[config.mk]
export PLATFORM = asap7
export DESIGN_NAME = kontroler_przerwan_flat
export DESIGN_NICKNAME = d
export VERILOG_FILES = /design/src/rtl/kontroler_przerwan_if.sv /design/src/rtl/kontroler_przerwan.sv /design/src/flat_wrapper.sv
export SDC_FILE = /design/constraint.sdc
export NUM_CORES = 1
export LEC_CHECK = 0
export BUFFER_PORTS_ARGS = -buffer_cell BUFx2_ASAP7_75t_R
export CELL_PAD_IN_SITES_DETAIL_PLACEMENT = 1
export CELL_PAD_IN_SITES_GLOBAL_PLACEMENT = 1
export CORE_MARGIN = 1
export CORE_UTILIZATION = 35
export CORNER = BC
export CTS_CLUSTER_SIZE = 28
export DETAILED_ROUTE_END_ITERATION = 16
export HOLD_SLACK_MARGIN = 12.0
export PLACE_DENSITY_LB_ADDON = 0.25
export SYNTH_ARGS = -nofsm -noshare
export SYNTH_HDL_FRONTEND = slang
export SYNTH_SLANG_ARGS = --single-unit
[constraint.sdc]
# times in ps, capacitances in fF
create_clock -name clk -period 555 [get_ports clk]
set_input_delay 27.75 -clock clk [delete_from_list [all_inputs] [get_ports clk]]
set_output_delay 27.75 -clock clk [all_outputs]
set_load 3 [all_outputs]
[src/rtl/kontroler_przerwan_if.sv]
// ============================================================================
//  Module      : kontroler_przerwan_if
//  Description : CPU/peripheral-side bus of the priority interrupt controller.
//  Revision    : 1.0 - initial release
// ============================================================================
`default_nettype none

interface kontroler_przerwan_if #(
    parameter int LICZBA_ZRODEL = 8
);
    logic [7:0]               wartosc;
    logic                     zapisz_ctr;
    logic                     zapisz_maska;
    logic                     zapisz_clear;
    logic [LICZBA_ZRODEL-1:0] irq_in;
    logic                     int_req;
    logic [7:0]               int_adres;
    logic                     int_ack;
    logic                     int_koniec;
    logic [LICZBA_ZRODEL-1:0] oczekujace;
    logic                     w_obsludze;

    modport master (
        output wartosc, zapisz_ctr, zapisz_maska, zapisz_clear, irq_in,
        output int_ack, int_koniec,
        input  int_req, int_adres, oczekujace, w_obsludze
    );

    modport slave (
        input  wartosc, zapisz_ctr, zapisz_maska, zapisz_clear, irq_in,
        input  int_ack, int_koniec,
        output int_req, int_adres, oczekujace, w_obsludze
    );
endinterface

`default_nettype wire

[src/rtl/kontroler_przerwan.sv]
// ============================================================================
//  Module      : kontroler_przerwan
//  Description : Fixed-priority (lowest index first) interrupt controller with
//                pending/mask/enable registers and ack/RETI handshake.
//  Revision    : 1.0 - initial release
// ============================================================================
`default_nettype none

module kontroler_przerwan #(
    parameter int         LICZBA_ZRODEL = 8,
    parameter logic [7:0] WEKTOR_BAZA   = 8'h04
) (
    input  wire logic          clk,
    input  wire logic          rst,
    kontroler_przerwan_if.slave bus
);

    localparam int c_SZER_IDX = 3;

    typedef enum logic [1:0] {
        BEZCZYNNY = 2'd0,
        ZADANIE   = 2'd1,
        OBSLUGA   = 2'd2
    } stan_t;

    stan_t                    r_stan;
    stan_t                    w_stan_nast;
    logic [LICZBA_ZRODEL-1:0] r_maska;
    logic                     r_wlacz;
    logic [LICZBA_ZRODEL-1:0] r_oczekujace;
    logic [c_SZER_IDX-1:0]    r_indeks;
    logic [7:0]               r_adres;
    logic                     r_int_req;
    logic                     r_w_obsludze;

    logic [LICZBA_ZRODEL-1:0] w_uprawnione;
    logic [LICZBA_ZRODEL-1:0] w_kasuj;
    logic [LICZBA_ZRODEL-1:0] w_oczekujace_nast;
    logic [c_SZER_IDX-1:0]    w_wygrany;
    logic                     w_zatrzask;
    logic                     w_ack_ok;
    logic                     w_clear_wygrywa;

    assign w_uprawnione    = r_oczekujace & r_maska & {LICZBA_ZRODEL{r_wlacz}};
    assign w_clear_wygrywa = bus.zapisz_clear & ~bus.zapisz_ctr & ~bus.zapisz_maska;

    // Scan downwards so the lowest eligible index is the last to assign.
    always_comb begin
        w_wygrany = '0;
        for (int i = LICZBA_ZRODEL - 1; i >= 0; i--) begin
            if (w_uprawnione[i]) begin
                w_wygrany = c_SZER_IDX'(i);
            end
        end
    end

    always_comb begin
        w_stan_nast = r_stan;
        w_zatrzask  = 1'b0;
        w_ack_ok    = 1'b0;
        case (r_stan)
            BEZCZYNNY: begin
                if (|w_uprawnione) begin
                    w_stan_nast = ZADANIE;
                    w_zatrzask  = 1'b1;
                end
            end
            ZADANIE: begin
                if (bus.int_ack) begin
                    w_stan_nast = OBSLUGA;
                    w_ack_ok    = 1'b1;
                end else if (!w_uprawnione[r_indeks]) begin
                    w_stan_nast = BEZCZYNNY;
                end
            end
            OBSLUGA: begin
                if (bus.int_koniec) begin
                    w_stan_nast = BEZCZYNNY;
                end
            end
            default: w_stan_nast = BEZCZYNNY;
        endcase
    end

    // A new event in the same cycle as its clear keeps the bit set.
    always_comb begin
        w_kasuj = '0;
        if (w_ack_ok) begin
            w_kasuj[r_indeks] = 1'b1;
        end
        if (w_clear_wygrywa) begin
            w_kasuj = w_kasuj | bus.wartosc[LICZBA_ZRODEL-1:0];
        end
        w_oczekujace_nast = (r_oczekujace & ~w_kasuj) | bus.irq_in;
    end

    always_ff @(posedge clk) begin
        if (rst) begin
            r_stan       <= BEZCZYNNY;
            r_maska      <= '0;
            r_wlacz      <= 1'b0;
            r_oczekujace <= '0;
            r_indeks     <= '0;
            r_adres      <= '0;
            r_int_req    <= 1'b0;
            r_w_obsludze <= 1'b0;
        end else begin
            r_stan       <= w_stan_nast;
            r_oczekujace <= w_oczekujace_nast;
            if (bus.zapisz_ctr) begin
                r_wlacz <= bus.wartosc[7];
            end else if (bus.zapisz_maska) begin
                r_maska <= bus.wartosc[LICZBA_ZRODEL-1:0];
            end
            if (w_zatrzask) begin
                r_indeks <= w_wygrany;
                r_adres  <= WEKTOR_BAZA + {3'b000, w_wygrany, 2'b00};
            end
            r_int_req    <= (w_stan_nast == ZADANIE);
            r_w_obsludze <= (w_stan_nast == OBSLUGA);
        end
    end

    assign bus.int_req    = r_int_req;
    assign bus.int_adres  = r_adres;
    assign bus.oczekujace = r_oczekujace;
    assign bus.w_obsludze = r_w_obsludze;

endmodule

`default_nettype wire

[src/flat_wrapper.sv]
// flat-port wrapper written by rule: the top's interface ports become plain ports
module kontroler_przerwan_flat 
#(
    parameter int         LICZBA_ZRODEL = 8,
    parameter logic [7:0] WEKTOR_BAZA   = 8'h04
)
  (clk, rst, bus_wartosc, bus_zapisz_ctr, bus_zapisz_maska, bus_zapisz_clear, bus_irq_in, bus_int_ack, bus_int_koniec, bus_int_req, bus_int_adres, bus_oczekujace, bus_w_obsludze);
  kontroler_przerwan_if #(.LICZBA_ZRODEL(LICZBA_ZRODEL)) bus_i ();
  input  wire logic clk;
  input  wire logic rst;
  input wire logic [$bits(bus_i.wartosc)-1:0] bus_wartosc;
  input wire logic [$bits(bus_i.zapisz_ctr)-1:0] bus_zapisz_ctr;
  input wire logic [$bits(bus_i.zapisz_maska)-1:0] bus_zapisz_maska;
  input wire logic [$bits(bus_i.zapisz_clear)-1:0] bus_zapisz_clear;
  input wire logic [$bits(bus_i.irq_in)-1:0] bus_irq_in;
  input wire logic [$bits(bus_i.int_ack)-1:0] bus_int_ack;
  input wire logic [$bits(bus_i.int_koniec)-1:0] bus_int_koniec;
  output wire logic [$bits(bus_i.int_req)-1:0] bus_int_req;
  output wire logic [$bits(bus_i.int_adres)-1:0] bus_int_adres;
  output wire logic [$bits(bus_i.oczekujace)-1:0] bus_oczekujace;
  output wire logic [$bits(bus_i.w_obsludze)-1:0] bus_w_obsludze;
  assign bus_i.wartosc = bus_wartosc;
  assign bus_i.zapisz_ctr = bus_zapisz_ctr;
  assign bus_i.zapisz_maska = bus_zapisz_maska;
  assign bus_i.zapisz_clear = bus_zapisz_clear;
  assign bus_i.irq_in = bus_irq_in;
  assign bus_i.int_ack = bus_int_ack;
  assign bus_i.int_koniec = bus_int_koniec;
  assign bus_int_req = bus_i.int_req;
  assign bus_int_adres = bus_i.int_adres;
  assign bus_oczekujace = bus_i.oczekujace;
  assign bus_w_obsludze = bus_i.w_obsludze;
  kontroler_przerwan #(.LICZBA_ZRODEL(LICZBA_ZRODEL), .WEKTOR_BAZA(WEKTOR_BAZA)) u_core (.clk(clk), .rst(rst), .bus(bus_i));
endmodule
==> results_dict.tcl, run 1 <==
set metrics [dict create \
    synth_seq_cells 26 \
    ant_nets 0 \
    yosysSeqAreaShare_pct 35.7 \
    drv_slew 0 \
    rsz0062_at_grt "no" \
    avgSynthCellArea_um2 0.127 \
    dpl.hpwl_um 383 \
    m4_length_um 23 \
    finalCriticalPeriod_ps 216 \
    synth_top_cell_by_area "DFFHQNx1" \
    cts_buffers 3 \
    final_nets 242 \
    start_kind "flop" \
    powerDensity_nw_per_um2 5530 \
    crit_top_cell "OA21x2" \
    ys.flop_type "DFFHQNx1" \
    fp.dieArea_um2 95.7 \
    m2_length_um 202 \
    gp_congestion 0.491 \
    drt_pre_antenna_iters 2 \
    wl_m3_um 238 \
    areaGrowthSynthToFinish_pct 24.1 \
    totalPowerFinal_mw 0.145 \
    path_clk_slew_ps 33 \
    slowest_delay_ps 82 \
    ios 41 \
    synth_cells 167 \
    overflow 0 \
    clk_path_buf_depth 2 \
    placementRows 28 \
    ys_types 25 \
    finalCoreUtilization_pct 45.1 \
    setup_tns_ps 0 \
    drive_gt1_share_pct 46.5 \
    final.setup.worst_slack_ps 339 \
    vias 1695 \
    initial_utilization_pct 36.3 \
    status "finished, final reports clean" \
    finalHoldViolCount 0 \
    die_w_um 9.79 \
    preCtsSetupSlack_ps 337 \
    grt_pass1_wl_um 807 \
    fin_crit_sh_pct 38.8 \
    drv_cap 0 \
    synth_area_um2 21.2 \
    cts.root.buffer_cell "BUFx2" \
    netlist_top_cells_area "DFFHQNx1 36%, AOI221x1 8.7%, OA21x2 7.7%, OA211x2 7.1%, INVx1 4.9%" \
    clock_sinks 26 \
    grt_usage_pct 6.39 \
    slew-limit-headroom_pct 67.0 \
    die_y_um 9.79 \
    clock_latency_ps 37 \
    fp.coreArea_um2 58.4 \
    routed_wl_um 489 \
    p_leak_nw 14.3 \
    worstPathCellList "OR3x1 > OA21x2 > OA21x2 > OR4x1 > OA211x2" \
    remaining_drc_errors 0 \
    synthArstFlopShare_pct 0 \
    tritoncts "done" \
    critPathSlowestCell "DFFHQNx1" \
    peakVddDrop_uv 1130 \
    setup_viol 0 \
    crit_path_end_kind "flop" \
    cts_max_level 1 \
    arrival_ps 253 \
    synth_top_area_share_pct 35.7 \
    max_freq_mhz 4640 \
    via_per_inst 6.21 \
    finalClockSkew_ps 2.99 \
    portBuffers 36 \
    drt_iter0_markers 29 \
    diodes 0 \
    ys_warn_count 1 \
    hold_class "primary input to flop" \
    grt_pass1_vias 1704 \
    wl_per_cell_um 1.79 \
    crit_path_max_fanout 18 \
    grt_max_degree 23 \
    tightest_slew_ps 106 \
    crit_required_ps 593 \
    criticalPathCategory "flop to flop" \
    ctsResizeCount 0 \
    holdWs_ps 14.0 \
]
[synth_stat cells (2+ instances only)]
| cell type | instances |
|---|---|
| INVx1 | 24 |
| AND3x1 | 6 |
| OR3x1 | 8 |
| AND2x2 | 8 |
| OA22x2 | 4 |
| NOR2x1 | 6 |
| AOI21x1 | 5 |
| OR4x1 | 6 |
| OR2x2 | 3 |
| OAI21x1 | 2 |
| DFFHQNx1 | 26 |
| AO21x1 | 3 |
| OA211x2 | 13 |
| AOI221x1 | 9 |
| OA21x2 | 16 |
| BUFx2 | 8 |
| NAND2x1 | 12 |
[routing by layer]
metal,vias up,global-route usage [%],part of all wire [%]
M7,-,0,0
M6,0,0,0
M5,0,2.01,4.9
M4,28,1.72,4.7
M3,78,13.4,49
M2,904,13.7,41
M1,685,-,-
[cell type report]
cell class                      count  area (µm²)
Tie cell                            4       0.175
Timing Repair Buffer               54        3.94
Sequential cell                    26        7.58
Inverter                           24        1.05
Multi-Input combinational cell    106        11.7
Clock buffer                        3       0.219
Tap cell                           56        1.63
Fill cell                         401        32.1
[registers in the layout, indices dropped and copies added, names as in the netlist]
signal                 flops
u_core.bus.oczekujace      8
u_core.bus.int_adres       4
u_core.r_wlacz             1
u_core.r_stan              1
u_core.r_maska             8
u_core.bus.int_req         1
u_core.r_indeks            3
[worst max-delay path, delay by kind of cell (launching register included)]
family | cells | cell delay (ps)
AOI/OAI and AO/OA | 3 | 67
and+or+nand+nor | 2 | 65
DFF | 1 | 82
[cells by family after synthesis]
family / count (synthesis) / share of synthesized area [%]
AO/OA/AOI/OAI: 55 / 33.4
buffers and inverters: 34 / 8.80
AND/OR/NAND/NOR: 51 / 21.9
other: 1 / 0.206
flip-flops: 26 / 35.7
[through the flow]
| step | area (µm²) | cells |
|---|---|---|
| floorplan | 21.3 | 170 |
| global placement | 24.8 | 252 |
| detailed placement | 24.8 | 252 |
| CTS | 26.3 | 273 |
| global route | 26.3 | 273 |
| finish | 26.3 | 273 |
[worst paths after layout]
kind / start / endpoint / slack [ps] / cells after the start
setup / recovery: u_core.r_wlacz / u_core.bus.int_adres[4] / 339 / 5
hold / removal: bus_irq_in[0] / u_core.bus.oczekujace[0] / 14 / 3
setup reg to reg: u_core.r_wlacz / u_core.bus.int_adres[4] / 339 / 5
hold reg to reg: u_core.bus.int_adres[5] / u_core.bus.int_adres[5] / 50 / 3
[where the power goes]
part / internal, mW / switching (mW) / leakage [nW]
Clock: 0.00747 / 0.0214 / 0.130
Combinational: 0.0175 / 0.0164 / 10.0
Sequential: 0.0757 / 0.00690 / 4.19
[cells in the final DEF, fill, tap and decap left out, types with 2 or more instances in the layout]
cell type  instances
BUFx2             57
AOI21x1            5
AO21x1             3
OR3x1              8
DFFHQNx1          26
TIELOx1            4
OR4x1              6
AOI221x1           9
NOR2x1             6
OAI21x1            2
INVx1             24
NAND2x1           12
OR2x2              3
OA21x2            16
OA211x2           13
AND2x2             8
OA22x2             4
AND3x1             6
[repair_timing]
item / in CTS / in global routing
hold endpoints to repair: 20 / 0
setup buffers: 0 / 0
hold buffers: 18 / 0
(Power assumes the default switching activity.)
==> inputs of run 2 (changes only) <==
clock period = 180 ps   (was 555 ps; I/O delays follow)
==> results_dict.tcl, run 2 (synthesized netlist as in run 1, its figures left out) <==
set metrics [dict create \
    status "finished, final reports clean" \
    final_cell_area_um2 30.5 \
    ctsResizeCount 0 \
    tritoncts "done" \
    path_clk_slew_ps 32 \
    fp.coreArea_um2 58.4 \
    tightest_slew_ps 105 \
    clock_latency_ps 38 \
    grt_pass1_wl_um 902 \
    clock_sinks 26 \
    gp_congestion 0.506 \
    start_kind "flop" \
    drt_iter0_markers 34 \
    final_nets 293 \
    portBuffers 36 \
    wl_per_cell_um 1.72 \
    final.setup.worst_slack_ps 0.910 \
    preCtsSetupSlack_ps -0.101 \
    finalHoldViolCount 0 \
    die_w_um 9.79 \
    finalCriticalPeriod_ps 179 \
    place_area_um2 26.3 \
    mostFrequentLayoutCell "BUFx2" \
    m4_length_um 31 \
    setup_viol 0 \
    remaining_drc_errors 0 \
    diodes 0 \
    most-common-layout-cells "88 x BUFx2, 26 x DFFHQNx1, 24 x INVx1" \
    vias 1925 \
    fin_crit_sh_pct 99.5 \
    drv_cap 0 \
    p_leak_nw 18.0 \
    crit_path_end_kind "flop" \
    hold_class "primary input to flop" \
    ant_nets 0 \
    slew-limit-headroom_pct 67.0 \
    cts.root.buffer_cell "BUFx2" \
    routed_wl_um 558 \
    max_freq_mhz 5580 \
    grt_usage_pct 7.32 \
    grt_max_degree 20 \
    drt_pre_antenna_iters 4 \
    worstReg2RegStart "u_core.r_wlacz" \
    dpl.hpwl_um 400 \
    overflow 0 \
    areaGrowthSynthToFinish_pct 43.6 \
    min_from "rst" \
    place_inst 268 \
    cts_buffers 3 \
    via_per_inst 5.94 \
    cts_max_level 1 \
    fp.dieArea_um2 95.7 \
    wl_m3_um 287 \
    clk_path_buf_depth 2 \
    m2_length_um 212 \
    drive_gt1_share_pct 57.1 \
    initial_utilization_pct 36.3 \
    finalClockSkew_ps 3.19 \
    criticalPathCategory "flop to flop" \
    crit_required_ps 208 \
    crit_path_start "u_core.r_wlacz" \
    ios 41 \
    arrival_ps 207 \
    die_y_um 9.79 \
    drv_slew 0 \
    grt_pass1_vias 1952 \
    nFillCells 434 \
    layoutNonFillerInstCount 324 \
    peakVddDrop_uv 3940 \
    powerDensity_nw_per_um2 15800 \
    placementRows 28 \
    rsz0062_at_grt "yes" \
    crit_path_max_fanout 11 \
]
==> run 2: cell types whose count changed in the layout (fill, tap and decap cells not counted) <==
cell and delta:
BUFx2 +31, BUFx3 +18, BUFx6f +2, AO21x1 -1, AO21x2 +1
==> run 2: repair_timing <==
| action | CTS | global route |
|---|---|---|
| hold endpoints to repair | 22 | 0 |
| pin swaps | 0 | 2 |
| gates cloned | 0 | 0 |
| hold buffers | 49 | 0 |
| setup endpoints to repair | 2 | 2 |
| setup buffers | 3 | 1 |
==> run 2: metrics by stage <==
stage | hold WS [ps] | util, % | power, mW | setup TNS [ps]
after floorplan | 3.73 | - | 0.333 | 0
after global placement | 22.7 | 45.0 | 0.370 | 0
after detailed placement | 22.7 | 45.0 | 0.371 | -0.118
after CTS | 14.3 | 52.0 | 0.480 | 0
after global routing | 13.9 | 52.2 | 0.494 | -3.47
final | 14.7 | 52.2 | 0.481 | 0
==> run 2: final timing paths <==
path	endpoint	slack, ps	cells past startpoint
setup / recovery	u_core.bus.int_req	0.9	6
hold / removal	u_core.bus.int_req	15	5
setup reg to reg	u_core.bus.int_req	0.9	6
hold reg to reg	u_core.bus.int_adres[3]	50	2
==> run 2: metal layers <==
metal	share of wire [%]	track usage (%)	up-vias
M6	0	0	0
M3	51	16.0	80
M4	5.6	2.14	27
M2	38	14.3	1031
M7	0	0	-
M5	4.8	2.84	0
M1	-	-	787
==> run 2: cell type report <==
cell class / instances / area, µm² / area share (%)
clock buffer: 3 / 0.219 / 0.718
multi-input combinational: 106 / 11.7 / 38.5
sequential: 26 / 7.58 / 24.9
inverter: 24 / 1.05 / 3.45
timing repair buffer: 105 / 8.06 / 26.5
tie: 4 / 0.175 / 0.574
tap: 56 / 1.63 / 5.36
==> run 2: power by group <==
group | switching, mW | internal (mW) | leakage, nW
clock | 0.0657 | 0.0230 | 0.130
combinational | 0.0656 | 0.0792 | 13.7
sequential | 0.0144 | 0.233 | 4.19
==> run 2: worst max-delay path: stages (launching register included) <==
cell and delay, ps:
DFFHQNx1 45, BUFx6f 19, OR4x1 26, OA211x2 25, OA21x2 17, OR4x1 27, AOI21x1 9
==> inputs of run 3 (changes only) <==
ABC_AREA = 1   (was not set)
CELL_PAD_IN_SITES_DETAIL_PLACEMENT = 0   (was 1)
CELL_PAD_IN_SITES_GLOBAL_PLACEMENT = 2   (was 1)
CORE_UTILIZATION = 31   (was 35)
HOLD_SLACK_MARGIN = 5.0   (was 12.0)
==> results_dict.tcl, run 3 <==
set metrics [dict create \
    grt_usage_pct 5.85 \
    totalPowerFinal_mw 0.505 \
    synth_seq_cells 26 \
    diodes 0 \
    ios 41 \
    crit_required_ps 210 \
    peakVddDrop_uv 2980 \
    overflow 0 \
    initial_utilization_pct 32.3 \
    die_w_um 10.7 \
    ys_warn_count 1 \
    remaining_drc_errors 0 \
    die_y_um 10.7 \
    grt_max_degree 17 \
    clock_sinks 26 \
    tightest_slew_ps 63.5 \
    synth_top_cell_by_area "DFFHQNx1" \
    grtUsagem2_pct 13.0 \
    via_per_inst 5.47 \
    m4_usage_pct 1.84 \
    routed_wl_um 510 \
    drive_gt1_share_pct 52.3 \
    gp_congestion 0.516 \
    finalClockSkew_ps 4.03 \
    fp.coreArea_um2 72.3 \
    violations "negative setup slack" \
    critPathBufInv 4 \
    fp.dieArea_um2 114 \
    grt.busiest_layer "M2" \
    synth_top_area_share_pct 32.5 \
    clock_latency_ps 38 \
    nFillCells 418 \
    drv_cap 0 \
    status "complete, but fails checks" \
    wl_per_cell_um 1.42 \
    fin_crit_sh_pct 102 \
    grt_pass1_vias 1996 \
    synth_area_um2 23.3 \
    mostFrequentLayoutCell "BUFx2" \
    most-common-layout-cells "84 x BUFx2, 32 x BUFx3, 27 x INVx1" \
    drt_iter0_markers 7 \
    areaGrowthSynthToFinish_pct 44.3 \
    crit_path_max_fanout 5 \
    grt_pass1_wl_um 848 \
    wl_m3_um 241 \
    crit_top_cell "OAI21x1" \
    use_m3_pct 11.8 \
    path_clk_slew_ps 34 \
    avgSynthCellArea_um2 0.125 \
    start_kind "flop" \
    slowest_delay_ps 46 \
    hold_class "primary input to flop" \
    portBuffers 36 \
    placementRows 31 \
    drt_pre_antenna_iters 2 \
    slew-limit-headroom_pct 80.2 \
    cp_top_family "buffers and inverters" \
    ant_nets 0 \
    ys_types 26 \
    cts.root.buffer_cell "BUFx2" \
    m4_length_um 29 \
    place_area_um2 29.6 \
    final_cell_area_um2 33.7 \
    synthArstFlopShare_pct 0 \
    synth_cells 187 \
    final_nets 323 \
    finalCriticalPeriod_ps 184 \
    powerDensity_nw_per_um2 15000 \
    vias 1968 \
    p_leak_nw 21.1 \
    ys.flop_type "DFFHQNx1" \
    criticalPathCategory "flop to flop" \
    clk_path_buf_depth 2 \
    m2_length_um 220 \
    arrival_ps 214 \
    tritoncts "done" \
    crit_path_end_kind "flop" \
    cts_max_level 1 \
    synth_common_cells "28 x INVx1, 26 x DFFHQNx1, 23 x NAND2x1, 14 x AND3x1, 12 x OA21x2" \
    drv_slew 0 \
    dpl.hpwl_um 406 \
    netlist_top_cells_area "DFFHQNx1 33%, NAND2x1 8.6%, AOI221x1 7.0%, OAI21x1 5.5%, AND3x1 5.3%" \
    worstPathCellList "BUFx6f > INVx11 > OAI21x1 > AND2x4 > INVx2 > OAI21x1 > BUFx3 > AOI21x1 > OAI21x1 > NOR2x2" \
    finalHoldViolCount 0 \
    yosysSeqAreaShare_pct 32.5 \
    cts_buffers 3 \
    synth.most_common_cell "INVx1" \
    rsz0062_at_grt "yes" \
    max_freq_mhz 5440 \
    critPathSlowestCell "DFFHQNx1" \
    setup_viol 1 \
    final.setup.worst_slack_ps -3.73 \
]
## run 3: changes by cell type after synthesis, moves of 6 or more
cell	previous run	this run
AND3x1	6	14
OR4x1	6	0
OAI21x1	2	11
NAND2x1	12	23
## run 3: final cells by class
class                           instances  area [µm²]  area share [%]
Clock buffer                            3       0.219           0.650
Inverter                               31        1.59            4.72
Multi-Input combinational cell        119        13.4            39.7
Sequential cell                        26        7.58            22.5
Tap cell                               62        1.81            5.37
Tie cell                                4       0.175           0.520
Timing Repair Buffer                  114        8.85            26.3
Timing Repair inverter                  1      0.0875           0.260
## run 3: cells by family (layout without fill, tap and decap cells)
logic type / after synthesis / after routing / share of synthesized area (%)
compound gates: 54 / 54 / 29.9
buf+inv: 41 / 149 / 10.6
flops: 26 / 26 / 32.5
other cells: 1 / 4 / 0.188
simple gates: 65 / 65 / 26.8
## run 3: metal layers
metal	up-vias	part of all wire, %
M7	-	0
M6	0	0
M5	0	3.5
M4	26	5.7
M3	68	47
M2	1035	43
M1	839	-
## run 3: what timing repair did
action | 4_1_cts | 5_1_grt
hold buffers | 45 | 0
setup buffers | 3 | 1
endpoints found under the setup margin | 5 | 7
gates resized for setup | 0 | 5
cloned | 1 | 0
endpoints found under the hold margin | 25 | 0
pin swaps | 2 | 4
## run 3: report_power, final
part / internal (mW) / total, mW / switching, mW
clock network: 0.0230 / 0.0910 / 0.0679
registers: 0.235 / 0.247 / 0.0123
logic: 0.0865 / 0.167 / 0.0802
## run 3: final timing paths
path                                                end                    start  cells after the start  slack (ps)
worst min-delay path                   u_core.r_stan[1]           bus_int_koniec                      5           8
worst min register to register  u_core.bus.int_adres[5]  u_core.bus.int_adres[5]                      2          47
worst max register to register  u_core.bus.int_adres[3]           u_core.r_wlacz                     10          -4
worst max-delay path            u_core.bus.int_adres[3]           u_core.r_wlacz                     10          -4
## run 3: tightest hold or removal path: cells and delay by family
kind	cells	cell delay (ps)
compound gates	1	16
simple gates	1	10
buf+inv	3	25
## run 3: through the flow
step,utilization (%),std cells,setup TNS (ps),setup slack [ps],hold slack (ps)
6_report,46.6,360,-3.73,-3.73,8.07
5_1_grt,46.6,360,-27.2,-10.1,9.26
4_1_cts,46.2,359,-5.71,-3.51,7.65
3_5_place_dp,40.9,307,-9.24,-6.16,25.9
3_3_place_gp,40.9,307,-4.78,-4.38,25.8
2_1_floorplan,-,190,-19.8,-9.50,14.1
